This run uses the ASAP7 PDK with modified .lib files. The gates' delay, capacitance and power values were changed, so the results differ from those of the original ASAP7. The other PDK files (.lef, .gds, wire RC) are unchanged.

File: src/rtl/cache_flush_unit.sv
// Cache flush engine: walks all 8 lines in index order and writes every dirty
// line back to physical memory, clearing its dirty bit once memory acknowledges.
module cache_flush_unit #(
   parameter int width     = 128,
   parameter int num_lines = 8
) (
   input  logic                 clk,
   input  logic                 reset_n,
   input  logic                 flush_req,
   output logic                 busy,
   output logic                 flush_done,
   output logic [2:0]           array_index,
   input  logic [width-1:0]     array_dataout,
   input  logic [8:0]           tag_in,
   input  logic [num_lines-1:0] dirty,
   output logic                 clear_dirty,
   output logic [15:0]          pmem_address,
   output logic [width-1:0]     pmem_wdata,
   output logic                 pmem_write,
   input  logic                 pmem_resp
);

   typedef enum logic [2:0] {
      ST_IDLE  = 3'd0,
      ST_SCAN  = 3'd1,
      ST_WRITE = 3'd2,
      ST_CLEAR = 3'd3,
      ST_DONE  = 3'd4
   } state_t;

   state_t           r_state;
   state_t           w_next_state;
   logic [2:0]       r_idx;
   logic [2:0]       w_next_idx;
   logic             w_latch;
   logic [15:0]      r_addr;
   logic [width-1:0] r_wdata;

   // State, line counter and the write-back address/data latched when a dirty line is found
   always_ff @(posedge clk or negedge reset_n) begin
      if (!reset_n) begin
         r_state <= ST_IDLE;
         r_idx   <= 3'd0;
         r_addr  <= {16{1'b0}};
         r_wdata <= {width{1'b0}};
      end else begin
         r_state <= w_next_state;
         r_idx   <= w_next_idx;
         if (w_latch) begin
            r_addr  <= {tag_in, r_idx, 4'b0000};
            r_wdata <= array_dataout;
         end else begin
            r_addr  <= r_addr;
            r_wdata <= r_wdata;
         end
      end
   end

   // Next-state and counter logic; index 7 always exits to DONE so the counter never wraps
   always_comb begin
      w_next_state = r_state;
      w_next_idx   = r_idx;
      w_latch      = 1'b0;
      case (r_state)
         ST_IDLE: begin
            if (flush_req) begin
               w_next_state = ST_SCAN;
               w_next_idx   = 3'd0;
            end else begin
               w_next_state = ST_IDLE;
            end
         end
         ST_SCAN: begin
            if (dirty[r_idx]) begin
               w_next_state = ST_WRITE;
               w_latch      = 1'b1;
            end else if (r_idx == 3'd7) begin
               w_next_state = ST_DONE;
            end else begin
               w_next_idx   = r_idx + 3'd1;
            end
         end
         ST_WRITE: begin
            if (pmem_resp) begin
               w_next_state = ST_CLEAR;
            end else begin
               w_next_state = ST_WRITE;
            end
         end
         ST_CLEAR: begin
            if (r_idx == 3'd7) begin
               w_next_state = ST_DONE;
            end else begin
               w_next_state = ST_SCAN;
               w_next_idx   = r_idx + 3'd1;
            end
         end
         ST_DONE: begin
            w_next_state = ST_IDLE;
         end
         default: begin
            w_next_state = ST_IDLE;
            w_next_idx   = 3'd0;
         end
      endcase
   end

   // Moore strobes decoded from the state register only
   always_comb begin
      busy        = 1'b0;
      flush_done  = 1'b0;
      clear_dirty = 1'b0;
      pmem_write  = 1'b0;
      case (r_state)
         ST_IDLE:  busy = 1'b0;
         ST_SCAN:  busy = 1'b1;
         ST_WRITE: begin
            busy       = 1'b1;
            pmem_write = 1'b1;
         end
         ST_CLEAR: begin
            busy        = 1'b1;
            clear_dirty = 1'b1;
         end
         ST_DONE: begin
            busy       = 1'b1;
            flush_done = 1'b1;
         end
         default:  busy = 1'b0;
      endcase
   end

   assign array_index  = r_idx;
   assign pmem_address = r_addr;
   assign pmem_wdata   = r_wdata;

endmodule

File: config.mk
export PLATFORM = asap7
export DESIGN_NAME = cache_flush_unit
export DESIGN_NICKNAME = d
export VERILOG_FILES = /design/src/rtl/cache_flush_unit.sv
export SDC_FILE = /design/constraint.sdc
export NUM_CORES = 1
export LEC_CHECK = 0
export ABC_AREA = 1
export BUFFER_PORTS_ARGS = -buffer_cell BUFx2_ASAP7_75t_R
export CORE_MARGIN = 2
export CORE_UTILIZATION = 45
export CORNER = TC
export CTS_CLUSTER_DIAMETER = 8
export DETAILED_ROUTE_END_ITERATION = 6
export PLACE_DENSITY = 0.85
export SLEW_MARGIN = 20
export SYNTH_ARGS = -nofsm -noshare
export SYNTH_HDL_FRONTEND = slang
export SYNTH_SLANG_ARGS = --single-unit
export TC_NLDM_LIB_FILES = /design/modified/asap7sc7p5t_AO_RVT_TT_nldm_211120.lib /design/modified/asap7sc7p5t_INVBUF_RVT_TT_nldm_220122.lib /design/modified/asap7sc7p5t_OA_RVT_TT_nldm_211120.lib /design/modified/asap7sc7p5t_SIMPLE_RVT_TT_nldm_211120.lib /design/modified/asap7sc7p5t_SEQ_RVT_TT_nldm_220123.lib
export TNS_END_PERCENT = 50
File: constraint.sdc
# times in ps, capacitances in fF
create_clock -name clk -period 883 [get_ports clk]
set_clock_uncertainty 15 [all_clocks]
set_input_delay 0 -clock clk [delete_from_list [all_inputs] [get_ports clk]]
set_output_delay 0 -clock clk [all_outputs]
set_load 0.5 [all_outputs]
File: asap7_excerpts/config.mk
# Excerpt of asap7/config.mk
# The design's config.mk overrides what is set with ?=.
export DONT_USE_CELLS          = *x1p*_ASAP7* *xp*_ASAP7*
export DONT_USE_CELLS          += SDF* ICG*
export PLACE_DENSITY ?= 0.60
export MIN_ROUTING_LAYER       ?= M2
export MIN_CLK_ROUTING_LAYER   ?= M4
export MAX_ROUTING_LAYER       ?= M7
File: asap7_excerpts/tech.lef
# Excerpt of asap7/lef/asap7_tech_1x_201209.lef
LAYER M1
  TYPE ROUTING ;
  DIRECTION VERTICAL ;
  PITCH 0.036 ;
  WIDTH 0.018 ;
END M1
LAYER M2
  TYPE ROUTING ;
  DIRECTION HORIZONTAL ;
  WIDTH 0.018 ;
  PITCH 0.045 0.036 ;
END M2
LAYER M3
  TYPE ROUTING ;
  DIRECTION VERTICAL ;
  PITCH 0.036 ;
  WIDTH 0.018 ;
END M3
LAYER M4
  TYPE ROUTING ;
  DIRECTION HORIZONTAL ;
  PITCH 0.048 ;
  WIDTH 0.024 ;
END M4
LAYER M5
  TYPE ROUTING ;
  DIRECTION VERTICAL ;
  PITCH 0.048 ;
  WIDTH 0.024 ;
END M5
LAYER M6
  TYPE ROUTING ;
  DIRECTION HORIZONTAL ;
  PITCH 0.064 ;
  WIDTH 0.032 ;
END M6
LAYER M7
  TYPE ROUTING ;
  DIRECTION VERTICAL ;
  PITCH 0.064 ;
  WIDTH 0.032 ;
  TYPE ROUTING ;
  DIRECTION VERTICAL ;
END M7
# Excerpt of asap7/lef/asap7sc7p5t_28_R_1x_220121a.lef
SITE asap7sc7p5t
  CLASS CORE ;
  SIZE 0.054 BY 0.270 ;
END asap7sc7p5t
File: asap7_excerpts/setRC.tcl
# Excerpt of asap7/setRC.tcl
# Resistance in kohm and capacitance in fF, per um of wire. Final timing uses extracted values instead.
set_layer_rc -layer M2 -resistance 4.62311E-02 -capacitance 1.84542E-01
set_layer_rc -layer M3 -resistance 3.63251E-02 -capacitance 1.53955E-01
set_layer_rc -layer M4 -resistance 2.03083E-02 -capacitance 1.89434E-01
set_layer_rc -layer M5 -resistance 1.93005E-02 -capacitance 1.71593E-01
set_layer_rc -layer M6 -resistance 1.18619E-02 -capacitance 1.76146E-01
set_layer_rc -layer M7 -resistance 1.25311E-02 -capacitance 1.47030E-01
set_wire_rc -signal -resistance 3.23151E-02 -capacitance 1.73323E-01
set_wire_rc -clock -resistance 5.13971E-02 -capacitance 1.44549E-01
File: asap7_excerpts/modified/cells.lib
/* modified .lib: these are not the original PDK's values */
/* An excerpt, not the whole library; the values are the modified ones that the flow read. It holds,
   for a selection of cell families, the type with the most instances after synthesis (run 1). Some
   cells of the worst setup path after synthesis (run 1) are included. Some of that path's arcs have
   their delay table, with only the index points near the path's slews and loads. Where several
   tables fit an arc's edges, the slowest sets its delay; tables that set no delay on this path are
   left out. The other tables are samples, cut to their first index points. All files have the units
   and conditions of the first. Other cells, attributes and tables are omitted. */
/* /design/modified/asap7sc7p5t_AO_RVT_TT_nldm_211120.lib (modified) */
library (asap7sc7p5t_AO_RVT_TT_nldm_211120) {
  delay_model : table_lookup;
  capacitive_load_unit (1,ff);
  leakage_power_unit : "1pW";
  time_unit : "1ps";
  voltage_unit : "1V";
  nom_voltage : 0.7;
  lu_table_template (delay_template_7x7_x1) {
    variable_1 : input_net_transition;
    variable_2 : total_output_net_capacitance;
  }
  power_lut_template (power_template_7x7_x1) {
    variable_1 : input_transition_time;
    variable_2 : total_output_net_capacitance;
  }
  cell (AOI21x1_ASAP7_75t_R) {
    area : 0.11664;
    leakage_power () {
      value : 180.282;
    }
    pin (Y) {
      direction : output;
      function : "(!A1 * !B) + (!A2 * !B)";
      max_capacitance : 23.04;
      timing () {
        related_pin : "B";
        timing_sense : negative_unate;
        timing_type : combinational;
        when : "(A1 * !A2)";
        cell_rise (delay_template_7x7_x1) {
          index_1 ("20, 40");
          index_2 ("0.36, 0.72, 1.44");
          values ( \
            "12.1617, 13.839, 16.6685", \
            "15.659, 17.8281, 21.6618" \
          );
        }
      }
      internal_power () {
        related_pin : "B";
        when : "(!A1 * !A2)";
        rise_power (power_template_7x7_x1) {
          index_1 ("5, 10, 20");
          index_2 ("0.36, 0.72, 1.44");
          values ( \
            "0.243511, 0.2473, 0.251923", \
            "0.237996, 0.242708, 0.246972", \
            "0.237744, 0.237685, 0.239165" \
          );
        }
      }
    }
    pin (A1) {
      direction : input;
      capacitance : 1.2794;
    }
    pin (A2) {
      direction : input;
      capacitance : 1.10778;
    }
    pin (B) {
      direction : input;
      capacitance : 1.30453;
    }
  }
}
/* /design/modified/asap7sc7p5t_INVBUF_RVT_TT_nldm_220122.lib (modified) */
library (asap7sc7p5t_INVBUF_RVT_TT_nldm_211120) {
  lu_table_template (delay_template_7x7_x1) {
    variable_1 : input_net_transition;
    variable_2 : total_output_net_capacitance;
  }
  cell (BUFx2_ASAP7_75t_R) {
    area : 0.0729;
    leakage_power () {
      value : 214.189;
    }
    pin (Y) {
      direction : output;
      function : "A";
      max_capacitance : 92.16;
    }
    pin (A) {
      direction : input;
      capacitance : 0.523593;
    }
  }
  cell (BUFx3_ASAP7_75t_R) {
    area : 0.08748;
    pin (Y) {
      direction : output;
      function : "A";
      max_capacitance : 92.16;
      timing () {
        related_pin : "A";
        timing_sense : positive_unate;
        timing_type : combinational;
        cell_rise (delay_template_7x7_x1) {
          index_1 ("10, 20, 40");
          index_2 ("2.88, 5.76, 11.52");
          values ( \
            "27.8894, 33.9222, 45.1974", \
            "32.562, 38.5542, 49.7085", \
            "40.1387, 46.2312, 57.526" \
          );
        }
      }
    }
    pin (A) {
      direction : input;
      capacitance : 0.616998;
    }
  }
  cell (INVx1_ASAP7_75t_R) {
    area : 0.04374;
    leakage_power () {
      value : 77.2498;
    }
    pin (Y) {
      direction : output;
      function : "!A";
      max_capacitance : 46.08;
    }
    pin (A) {
      direction : input;
      capacitance : 0.719116;
    }
  }
  cell (INVx3_ASAP7_75t_R) {
    area : 0.0729;
    pin (Y) {
      direction : output;
      function : "!A";
      max_capacitance : 92.16;
      timing () {
        related_pin : "A";
        timing_sense : negative_unate;
        timing_type : combinational;
        cell_fall (delay_template_7x7_x1) {
          index_1 ("20, 40");
          index_2 ("2.88, 5.76, 11.52");
          values ( \
            "14.1743, 19.3117, 27.6586", \
            "18.7335, 25.7872, 36.3243" \
          );
        }
      }
    }
    pin (A) {
      direction : input;
      capacitance : 2.04956;
    }
  }
}
/* /design/modified/asap7sc7p5t_OA_RVT_TT_nldm_211120.lib (modified) */
library (asap7sc7p5t_OA_RVT_TT_nldm_211120) {
  lu_table_template (delay_template_7x7_x1) {
    variable_1 : input_net_transition;
    variable_2 : total_output_net_capacitance;
  }
  cell (OAI21x1_ASAP7_75t_R) {
    area : 0.11664;
    leakage_power () {
      value : 124.676;
    }
    pin (Y) {
      direction : output;
      function : "(!A1 * !A2) + (!B)";
      max_capacitance : 46.08;
      timing () {
        related_pin : "A1";
        timing_sense : negative_unate;
        timing_type : combinational;
        cell_rise (delay_template_7x7_x1) {
          index_1 ("10, 20, 40, 80");
          index_2 ("2.88, 5.76");
          values ( \
            "23.6855, 36.6214", \
            "27.5318, 40.4508", \
            "35.1387, 48.3749", \
            "46.3483, 63.1481" \
          );
        }
      }
    }
    pin (A1) {
      direction : input;
      capacitance : 1.30151;
    }
    pin (A2) {
      direction : input;
      capacitance : 1.11442;
    }
    pin (B) {
      direction : input;
      capacitance : 1.46331;
    }
  }
}
/* /design/modified/asap7sc7p5t_SIMPLE_RVT_TT_nldm_211120.lib (modified) */
library (asap7sc7p5t_SIMPLE_RVT_TT_nldm_211120) {
  lu_table_template (delay_template_7x7_x1) {
    variable_1 : input_net_transition;
    variable_2 : total_output_net_capacitance;
  }
  power_lut_template (power_template_7x7_x1) {
    variable_1 : input_transition_time;
    variable_2 : total_output_net_capacitance;
  }
  cell (AND3x1_ASAP7_75t_R) {
    area : 0.08748;
    leakage_power () {
      value : 107.813;
    }
    pin (Y) {
      direction : output;
      function : "(A * B * C)";
      max_capacitance : 46.08;
      timing () {
        related_pin : "A";
        timing_sense : positive_unate;
        timing_type : combinational;
        cell_rise (delay_template_7x7_x1) {
          index_1 ("5, 10, 20");
          index_2 ("0.72, 1.44");
          values ( \
            "22.5603, 26.4562", \
            "23.895, 27.8396", \
            "26.8471, 30.6782" \
          );
        }
      }
    }
    pin (A) {
      direction : input;
      capacitance : 0.713604;
    }
    pin (B) {
      direction : input;
      capacitance : 0.669148;
    }
    pin (C) {
      direction : input;
      capacitance : 0.668271;
    }
  }
  cell (NAND2x1_ASAP7_75t_R) {
    area : 0.08748;
    leakage_power () {
      value : 139.59;
    }
    pin (Y) {
      direction : output;
      function : "(!A) + (!B)";
      max_capacitance : 46.08;
      timing () {
        related_pin : "A";
        timing_sense : negative_unate;
        timing_type : combinational;
        cell_rise (delay_template_7x7_x1) {
          index_1 ("5, 10");
          index_2 ("0.72, 1.44");
          values ( \
            "13.0751, 16.81", \
            "15.2365, 19.094" \
          );
        }
      }
    }
    pin (A) {
      direction : input;
      capacitance : 0.960478;
    }
    pin (B) {
      direction : input;
      capacitance : 0.960621;
    }
  }
  cell (NOR2x1_ASAP7_75t_R) {
    area : 0.08748;
    leakage_power () {
      value : 85.3453;
    }
    pin (Y) {
      direction : output;
      function : "(!A * !B)";
      max_capacitance : 46.08;
      timing () {
        related_pin : "B";
        timing_sense : negative_unate;
        timing_type : combinational;
        cell_fall (delay_template_7x7_x1) {
          index_1 ("20, 40, 80");
          index_2 ("0.72, 1.44");
          values ( \
            "14.369, 18.2459", \
            "18.7923, 24.0765", \
            "24.8317, 31.9314" \
          );
        }
      }
      internal_power () {
        related_pin : "B";
        rise_power (power_template_7x7_x1) {
          index_1 ("5, 10, 20");
          index_2 ("0.72, 1.44");
          values ( \
            "0.182465, 0.186041", \
            "0.17668, 0.182182", \
            "0.172708, 0.17564" \
          );
        }
      }
    }
    pin (A) {
      direction : input;
      capacitance : 0.961306;
    }
    pin (B) {
      direction : input;
      capacitance : 0.976493;
    }
  }
  cell (OR2x2_ASAP7_75t_R) {
    area : 0.08748;
    pin (Y) {
      direction : output;
      function : "(A) + (B)";
      max_capacitance : 92.16;
      timing () {
        related_pin : "B";
        timing_sense : positive_unate;
        timing_type : combinational;
        cell_fall (delay_template_7x7_x1) {
          index_1 ("20, 40, 80");
          index_2 ("1.44, 2.88");
          values ( \
            "25.136, 28.2864", \
            "30.6048, 33.8025", \
            "38.3226, 41.6631" \
          );
        }
      }
    }
    pin (A) {
      direction : input;
      capacitance : 0.46618;
    }
    pin (B) {
      direction : input;
      capacitance : 0.479103;
    }
  }
  cell (OR3x1_ASAP7_75t_R) {
    area : 0.08748;
    leakage_power () {
      value : 116.568;
    }
    pin (Y) {
      direction : output;
      function : "(A) + (B) + (C)";
      max_capacitance : 46.08;
    }
    pin (A) {
      direction : input;
      capacitance : 0.544188;
    }
    pin (B) {
      direction : input;
      capacitance : 0.508817;
    }
    pin (C) {
      direction : input;
      capacitance : 0.50908;
    }
  }
  cell (TIEHIx1_ASAP7_75t_R) {
    area : 0.04374;
    leakage_power () {
      value : 1.31525;
    }
    pin (H) {
      direction : output;
      function : "1";
    }
  }
}
/* /design/modified/asap7sc7p5t_SEQ_RVT_TT_nldm_220123.lib (modified) */
library (asap7sc7p5t_SEQ_RVT_TT_nldm_220123) {
  lu_table_template (delay_template_7x7) {
    variable_1 : input_net_transition;
    variable_2 : total_output_net_capacitance;
  }
  power_lut_template (passive_power_template_7x1) {
    variable_1 : input_transition_time;
  }
  cell (DFFASRHQNx1_ASAP7_75t_R) {
    area : 0.37908;
    leakage_power () {
      value : 326.067;
    }
    pin (QN) {
      direction : output;
      function : "IQN";
      max_capacitance : 46.08;
      timing () {
        related_pin : "CLK";
        timing_sense : non_unate;
        timing_type : rising_edge;
        cell_rise (delay_template_7x7) {
          index_1 ("5, 10, 20");
          index_2 ("0.72, 1.44, 2.88");
          values ( \
            "49.7474, 54.7784, 63.0516", \
            "51.4204, 56.4497, 64.7285", \
            "54.6751, 59.7213, 67.9911" \
          );
        }
      }
    }
    pin (CLK) {
      direction : input;
      capacitance : 0.425867;
      internal_power () {
        when : "(!D * !RESETN * !SETN * !QN)";
        rise_power (passive_power_template_7x1) {
          index_1 ("5, 10");
          values ( \
            "0.170889, 0.169029" \
          );
        }
      }
    }
    pin (D) {
      direction : input;
      capacitance : 0.516745;
    }
    pin (RESETN) {
      direction : input;
      capacitance : 0.680607;
    }
    pin (SETN) {
      direction : input;
      capacitance : 0.993094;
    }
    ff (IQN,IQNN) {
      clear : "!SETN";
      clocked_on : "CLK";
      next_state : "!D";
      preset : "!RESETN";
    }
  }
}
The following results are with the modified .lib, not the original.
==> Use of the excerpt's cells after synthesis (run 1) <==
{ "synth_cell_usage": {"columns": ["cell", "n", "area_um2"], "rows": [
  ["AOI21x1", 150, 17.496],
  ["INVx1", 149, 6.517],
  ["DFFASRHQNx1", 146, 55.346],
  ["NOR2x1", 146, 12.772],
  ["BUFx2", 15, 1.094],
  ["BUFx3", 11, 0.962],
  ["AND3x1", 5, 0.437],
  ["NAND2x1", 5, 0.437],
  ["OR3x1", 4, 0.350],
  ["OAI21x1", 3, 0.350],
  ["OR2x2", 1, 0.087],
  ["INVx3", 1, 0.073],
  ["TIEHIx1", 1, 0.044],
  ["other types (9)", 26, 2.697],
  ["all cells", 663, 98.663]
]} }

==> Worst setup path after synthesis (run 1), arc by arc <==
No wires, ideal clock.
{ "synth_path_start": {"kind": "reg2reg", "launch_clk_at_ps": 0.0} }
{ "synth_arcs": {"columns": ["cell", "arc", "edge_in_out", "in_slew_ps", "output_load_fF", "arc_delay_ps", "t_out_ps"], "rows": [
  ["DFFASRHQNx1", "CLK -> QN", "rise -> rise", 0.0, 1.18, 51.3, 51.3],
  ["BUFx6f", "A -> Y", "rise -> rise", 23.0, 8.09, 35.2, 86.5],
  ["INVx3", "A -> Y", "rise -> fall", 23.4, 5.99, 20.8, 107.2],
  ["OR2x2", "B -> Y", "fall -> fall", 23.9, 0.93, 25.1, 132.3],
  ["NAND2x1", "A -> Y", "fall -> rise", 8.9, 1.26, 17.7, 149.9],
  ["AOI21x1", "A1 -> Y", "rise -> fall", 22.7, 2.24, 16.8, 166.7],
  ["OAI21x1", "A1 -> Y", "fall -> rise", 21.8, 3.83, 32.5, 199.2],
  ["BUFx6f", "A -> Y", "rise -> rise", 48.1, 9.47, 44.9, 244.0],
  ["BUFx3", "A -> Y", "rise -> rise", 27.4, 9.76, 49.2, 293.2],
  ["NOR2x1", "B -> Y", "rise -> fall", 46.8, 1.30, 24.3, 317.6],
  ["AOI21x1", "B -> Y", "fall -> rise", 25.1, 0.52, 13.8, 331.4]
]} }
{ "synth_capture": {"arrival_time_ps": 331.4, "t_required_ps": 841.5, "setup_slack_ps": 510.1} }

The following results are with the modified .lib, not the original.
==> metrics.cfg, run 1 <==
[drt]
postRouteAntennaNets=0
dr.pass1.iters=4
via_per_inst=5.84
vias=10275
wl_per_cell_um=2.07
drc=0
first_iter_violations=192
wl_um=3640

[floorplan]
die_y_um=18.8
ioPinCount=300
die-area_um2=354
die_w_um=18.8
num_rows=54
start_util_pct=45.9
core_um2=215

[layout]
final_area_um2=172
num_antenna_cells=0
n_fill_cell=760
finalNonFillerCells=1758
drive_above_1_share_pct=53.6
synthToLayoutAreaGrowth_pct=74.4
post-route-util_pct=80.0
nets=1788

[worst_setup_path]
critPathMaxFanout=45
crit_buf_inv=4
critical_path.startpoint_type=flop
crit_family=buffers and inverters
cp_slowest_stage_delay_ps=152
critPathCaptureType=flop
crit_arrival_ps=727
critPathRequiredTime_ps=972
crit_slowest_cell=BUFx3
crit_chain=INVx3, OR2x2, NAND2x1, AOI21x1, OAI21x1, BUFx3, NOR2x1, BUFx2, AOI21x1, BUFx2
worstSetupPathType=flop to flop

[timing]
final_max_slew_viol_count=0
max_freq_mhz=1570
rsz0062_at_grt=false
worst_pin_slew_ps=266
period_needed_ps=638
slew-limit-headroom_pct=16.8
hold_viol=171
post-route-period-util_pct=72.3
holdWs_ps=-107
finalSetupViolations=0
final.setup.worst_slack_ps=245
finalSetupTns_ps=0

[logic_synthesis]
netlist_area_um2=98.7
seq_area_frac_synth_pct=56.1
synth_xor_area_share_pct=0
synth_simple_gate_area_share_pct=14.8
syn_inst=663
ys_warn_count=1
synth_fa_ha_area_share_pct=0
ys_seq_elements=146
synth-compound-area-share_pct=18.7
avgSynthCellArea_um2=0.149
synth_comb_area_leader=compound AO/OA/AOI/OAI gates
synth_cell_types=22

[placed_design]
place_congestion=0.568
dp.cells=1184
placedInstanceArea_um2=127
portBuffers=295
post-dp-hpwl_um=1970
post-place-ws_ps=329

[cts]
cts-resized-gates=0
clkSinkCount=146
clk_pin_slew_ps=22
worstSkewPairLatency_ps=124
root_buffer=BUFx4
cts_tree=done
htreeDepth=4
cts_buffers=17
clockBufferDepth=2

[power]
vdd_drop_max_mv=2.39
p_per_area_mw_per_mm2=5840
power.leakage_nw=190
power.total_mw=1.00

[grt]
grt_pass1_wl_um=4190
track_usage_pct=9.38
gr-total-overflow=0
grt_pass1_vias=8122
grt_max_degree=107

[run_status]
status=finished, violations left
violations=negative hold slack

[min_path]
min-delay-path-class=input port to flop

[flow_run]
drv_cap=0

-- path summary, 6_finish.rpt --
kind | startpoint | to | slack, ps | depth (start not counted)
worst min register to register | pmem_address[6] | pmem_address[6] | 43 | 1
worst min-delay path | array_dataout[36] | pmem_wdata[36] | -107 | 3
worst max register to register | array_index[0] | pmem_wdata[91] | 245 | 10
max in group asynchronous | reset_n | pmem_wdata[55] | 698 | 7
min in group asynchronous | reset_n | pmem_address[12] | -40 | 5
worst max-delay path | array_index[0] | pmem_wdata[91] | 245 | 10
-- cells by family (layout without fill, tap and decap cells) --
family,after synthesis,count (layout)
buffers and inverters,189,1028
AND/OR/NAND/NOR,167,167
other,2,150
flip-flops,146,146
AO/OA/AOI/OAI,159,159
-- state kept, by name, summed over array words and instances (netlist names) --
register / flops
array_index: 3
r_state: 3
pmem_address: 12
pmem_wdata: 128
-- cells in the final DEF (no fill, tap or decap) --
master,synthesis,layout
BUFx2,15,835
AOI21x1,150,150
INVx1,149,149
NOR2x1,146,146
DFFASRHQNx1,146,146
TIEHIx1,1,146
BUFx10,0,17
INVx2,1,7
AND3x1,5,5
NAND2x1,5,5
AO21x1,5,5
BUFx3,11,5
OR3x1,4,4
AND2x2,4,4
TIELOx1,1,4
INVx4,0,4
INVx3,1,3
OAI21x1,3,3
BUFx6f,2,3
OR2x2,1,1
AND4x1,1,1
AO221x1,1,1
OR4x1,1,1
BUFx4,0,1
BUFx5,0,1
BUFx16f,0,1
BUFx24,0,1
BUFx12,0,1
-- what timing repair did --
action,in CTS,in global routing
endpoints found under the setup margin,0,0
hold buffers,244,296
hold endpoints to repair,219,175
setup buffers,0,0
-- routing by layer --
metal  track usage, %  part of all wire (%)  vias to the layer above  routed length, um
M7                  0                     0                        -                  0
M6                  0                     0                        0                  0
M5               5.09                   8.1                        0                295
M4               4.87                    13                      211                468
M3               19.1                    53                      889               1920
M2               17.2                    26                     5392                960
M1                  -                     -                     3783                  -
-- where the power goes --
group          leakage (nW)  internal, mW  switching [mW]
Sequential             31.5         0.219          0.0901
Combinational           149         0.238           0.329
Clock                  9.32        0.0512          0.0773
Total                   190         0.508           0.496
-- cell usage after synthesis --
master	count	area [um2]
TIELOx1	1	0.0437
TIEHIx1	1	0.0437
OR4x1	1	0.102
OR3x1	4	0.350
DFFASRHQNx1	146	55.3
NAND2x1	5	0.437
NOR2x1	146	12.8
OR2x2	1	0.0875
INVx1	149	6.52
AO221x1	1	0.146
AND3x1	5	0.437
BUFx3	11	0.962
AO21x1	5	0.437
INVx2	1	0.0583
BUFx6f	2	0.292
AND2x2	4	0.350
BUFx4f	10	1.17
BUFx2	15	1.09
INVx3	1	0.0729
AOI21x1	150	17.5
OAI21x1	3	0.350
AND4x1	1	0.102
-- cell type report --
| class | instances | area, um2 | area share [%] |
|---|---|---|---|
| clock buffers | 18 | 3.44 | 2.00 |
| multi-input cells | 326 | 33.1 | 19.2 |
| well taps | 108 | 3.15 | 1.83 |
| tie cells | 150 | 6.56 | 3.81 |
| inverters | 151 | 6.65 | 3.86 |
| flip-flops and latches | 146 | 55.3 | 32.2 |
| clock inverters | 12 | 0.846 | 0.492 |
| repair buffers | 847 | 63.0 | 36.6 |
-- worst reg2reg max path, stage delays in order, from the launching register on --
cell	delay (ps)
DFFASRHQNx1	95
INVx3	40
OR2x2	32
NAND2x1	19
AOI21x1	17
OAI21x1	85
BUFx3	154
NOR2x1	61
BUFx2	49
AOI21x1	14
BUFx2	37
Note: power is estimated with default switching activity, not from simulation.
==> inputs of run 2 (changes only) <==
==> constraint.sdc (replaced) <==
# times in ps, capacitances in fF
create_clock -name clk -period 590 [get_ports clk]
set_clock_uncertainty 15 [all_clocks]
set_input_delay 0 -clock clk [delete_from_list [all_inputs] [get_ports clk]]
set_output_delay 0 -clock clk [all_outputs]
set_load 0.5 [all_outputs]
The following results are with the modified .lib, not the original.
==> run 2 against run 1 <==
  * The flow finishes with violations (negative hold slack, negative setup slack)
  * Sequential share of layout area down 0.16 points
  * Clock-buffer cell count up 2
  * Register-to-register slack got worse by 260 ps
  * Sequential power increased by 50%
  * Critical endpoint is now pmem_wdata[62]
  * Largest power group unchanged
==> metrics.cfg, run 2 (same netlist as run 1, synthesis figures left out) <==
[run_status]
status=finished, violations left  ; unchanged
violations=negative hold slack, negative setup slack  ; was negative hold slack

[layout]
synthToLayoutAreaGrowth_pct=75.2  ; was 74.4%
multi_input_area_um2=33.1  ; unchanged
seqCellArea_um2=55.3  ; unchanged
finalNonFillerCells=1763  ; was 1,758
drive_above_1_share_pct=53.7  ; was 53.6%
num_antenna_cells=0  ; unchanged
final_cell_mix=BUFx2 (838), AOI21x1 (150), INVx1 (149)  ; was BUFx2 (835), AOI21x1 (150), INVx1 (149)
nets=1792  ; was 1,788
final_common_cell=BUFx2  ; unchanged
post-route-util_pct=80.4  ; was 80.0%
n_fill_cell=775  ; was 760
largest_reg_flops=128  ; unchanged

[worst_setup_path]
rr_endpoint=pmem_wdata[62]  ; was pmem_wdata[91]
worstSetupPathType=flop to flop  ; unchanged
crit_chain=BUFx2, NAND2x1, AO21x1, AOI21x1, OAI21x1, BUFx24, BUFx24, NOR2x1, BUFx2, AOI21x1, BUFx2  ; was INVx3, OR2x2, NAND2x1, AOI21x1, OAI21x1, BUFx3, NOR2x1, BUFx2, AOI21x1, BUFx2
r2r-start=array_index[0]  ; unchanged
r2r_slack_ps=-17  ; was 245 ps
critPathRequiredTime_ps=679  ; was 972 ps
crit_slowest_cell=DFFASRHQNx1  ; was BUFx3
critical_path.startpoint_type=flop  ; unchanged
ff2ff_path_depth=11  ; was 10
critPathCaptureType=flop  ; unchanged
critPathMaxFanout=45  ; unchanged
cp_slowest_stage_delay_ps=86  ; was 152 ps
crit_top_cell=BUFx2
crit_arrival_ps=696  ; was 727 ps

[timing]
slew-limit-headroom_pct=34.1  ; was 16.8%
final.setup.worst_slack_ps=-17.2  ; was 245 ps
final_max_slew_viol_count=0  ; unchanged
period_needed_ps=607  ; was 638 ps
finalSetupViolations=22  ; was 0
post-route-period-util_pct=103  ; was 72.3%
max_freq_mhz=1650  ; was 1570 MHz
hold_viol=148  ; was 171
holdWs_ps=-108  ; was -107 ps
finalSetupTns_ps=-203  ; was 0 ps
worst_pin_slew_ps=211  ; was 266 ps

[floorplan]
num_rows=54  ; unchanged
ioPinCount=300  ; unchanged
die_w_um=18.8  ; unchanged
die-area_um2=354  ; unchanged
die_y_um=18.8  ; unchanged
start_util_pct=45.9  ; unchanged
core_um2=215  ; unchanged

[cts]
worstSkewPairLatency_ps=125  ; was 124 ps
htreeDepth=4  ; unchanged
cts_tree=done  ; unchanged
clk_pin_slew_ps=22  ; about the same
root_buffer=BUFx4  ; unchanged
cts_buffers=17  ; unchanged
clkSinkCount=146  ; unchanged
cts-resized-gates=0  ; unchanged
clockBufferDepth=2  ; unchanged

[min_path]
hold_start=array_dataout[127]  ; was array_dataout[36]
holdPathEnd=pmem_wdata[127]  ; was pmem_wdata[36]
whs_path_depth=3  ; unchanged
min-delay-path-class=input port to flop  ; unchanged

[power]
p_per_area_mw_per_mm2=8730  ; was 5840 mW/mm2
power.total_mw=1.51  ; was 1.00 mW
power.leakage_nw=194  ; was 190 nW
vdd_drop_max_mv=4.49  ; was 2.39 mV

[drt]
first_iter_violations=221  ; was 192
vias=10111  ; was 10,275
dr.pass1.iters=3  ; was 4
wl_per_cell_um=2.00  ; was 2.07 um
postRouteAntennaNets=0  ; unchanged
via_per_inst=5.74  ; was 5.84
drc=0  ; unchanged
wl_um=3520  ; was 3640 um

[grt]
grt_max_degree=131  ; was 107
gr-total-overflow=0  ; unchanged
grt_pass1_vias=8050  ; was 8,122
grt_pass1_wl_um=4150  ; was 4190 um
track_usage_pct=9.34  ; was 9.38%

[placed_design]
place_congestion=0.558  ; was 0.568
portBuffers=295  ; unchanged
post-dp-hpwl_um=1970  ; about the same
dp.cells=1185  ; was 1,184

[flow_run]
drv_cap=0  ; unchanged

==> run 2: how the worst max path moves through the flow <==
stage,from,slack (ps),end,depth (start not counted)
3_5_place_dp,array_index[0],109,pmem_wdata[72],8
6_report,array_index[0],-17,pmem_wdata[62],11
4_1_cts,array_index[0],52,pmem_wdata[83],10
2_1_floorplan,array_index[0],217,pmem_wdata[0],10
5_1_grt,array_index[0],-8,pmem_wdata[62],11
3_3_place_gp,array_index[0],113,pmem_wdata[108],8
==> run 2: power breakdown <==
group	switching [mW]	internal (mW)	leakage, nW
Combinational	0.491	0.361	152
Sequential	0.134	0.328	31.5
Clock	0.114	0.0815	9.87
Total	0.739	0.770	194
==> run 2: critical path, delay by kind of cell (launching register included) <==
kind	cells	cell delay, ps
buffers and inverters	5	275
AOI/OAI and AO/OA	4	103
DFF	1	86
and+or+nand+nor	2	53
==> run 2: stage by stage <==
step                      worst slack (ps)  area (um2)
final                                -17.2         173
after global routing                 -8.40         173
after CTS                             52.3         150
after detailed placement               109         128
after global placement                 113         128
after floorplan                        217         105
==> run 2: final cells by class <==
cell class / count / area share [%]
Inverter: 151 / 3.85
Timing Repair Buffer: 851 / 36.8
Tap cell: 108 / 1.82
Tie cell: 150 / 3.79
Clock buffer: 20 / 2.15
Multi-Input combinational cell: 326 / 19.1
Clock inverter: 11 / 0.464
Sequential cell: 146 / 32.0
==> run 2: layer usage <==
metal | vias up | GRT usage [%] | wire length (um)
M4 | 213 | 5.24 | 498
M7 | - | 0 | 0
M6 | 0 | 0 | 0
M1 | 3792 | - | -
M2 | 5226 | 17.1 | 917
M5 | 4 | 5.05 | 256
M3 | 876 | 18.8 | 1850
==> run 2: timing repair <==
item / CTS / global route
hold buffers: 245 / 296
endpoints found under the setup margin: 0 / 21
setup buffers: 0 / 2
endpoints found under the hold margin: 289 / 150
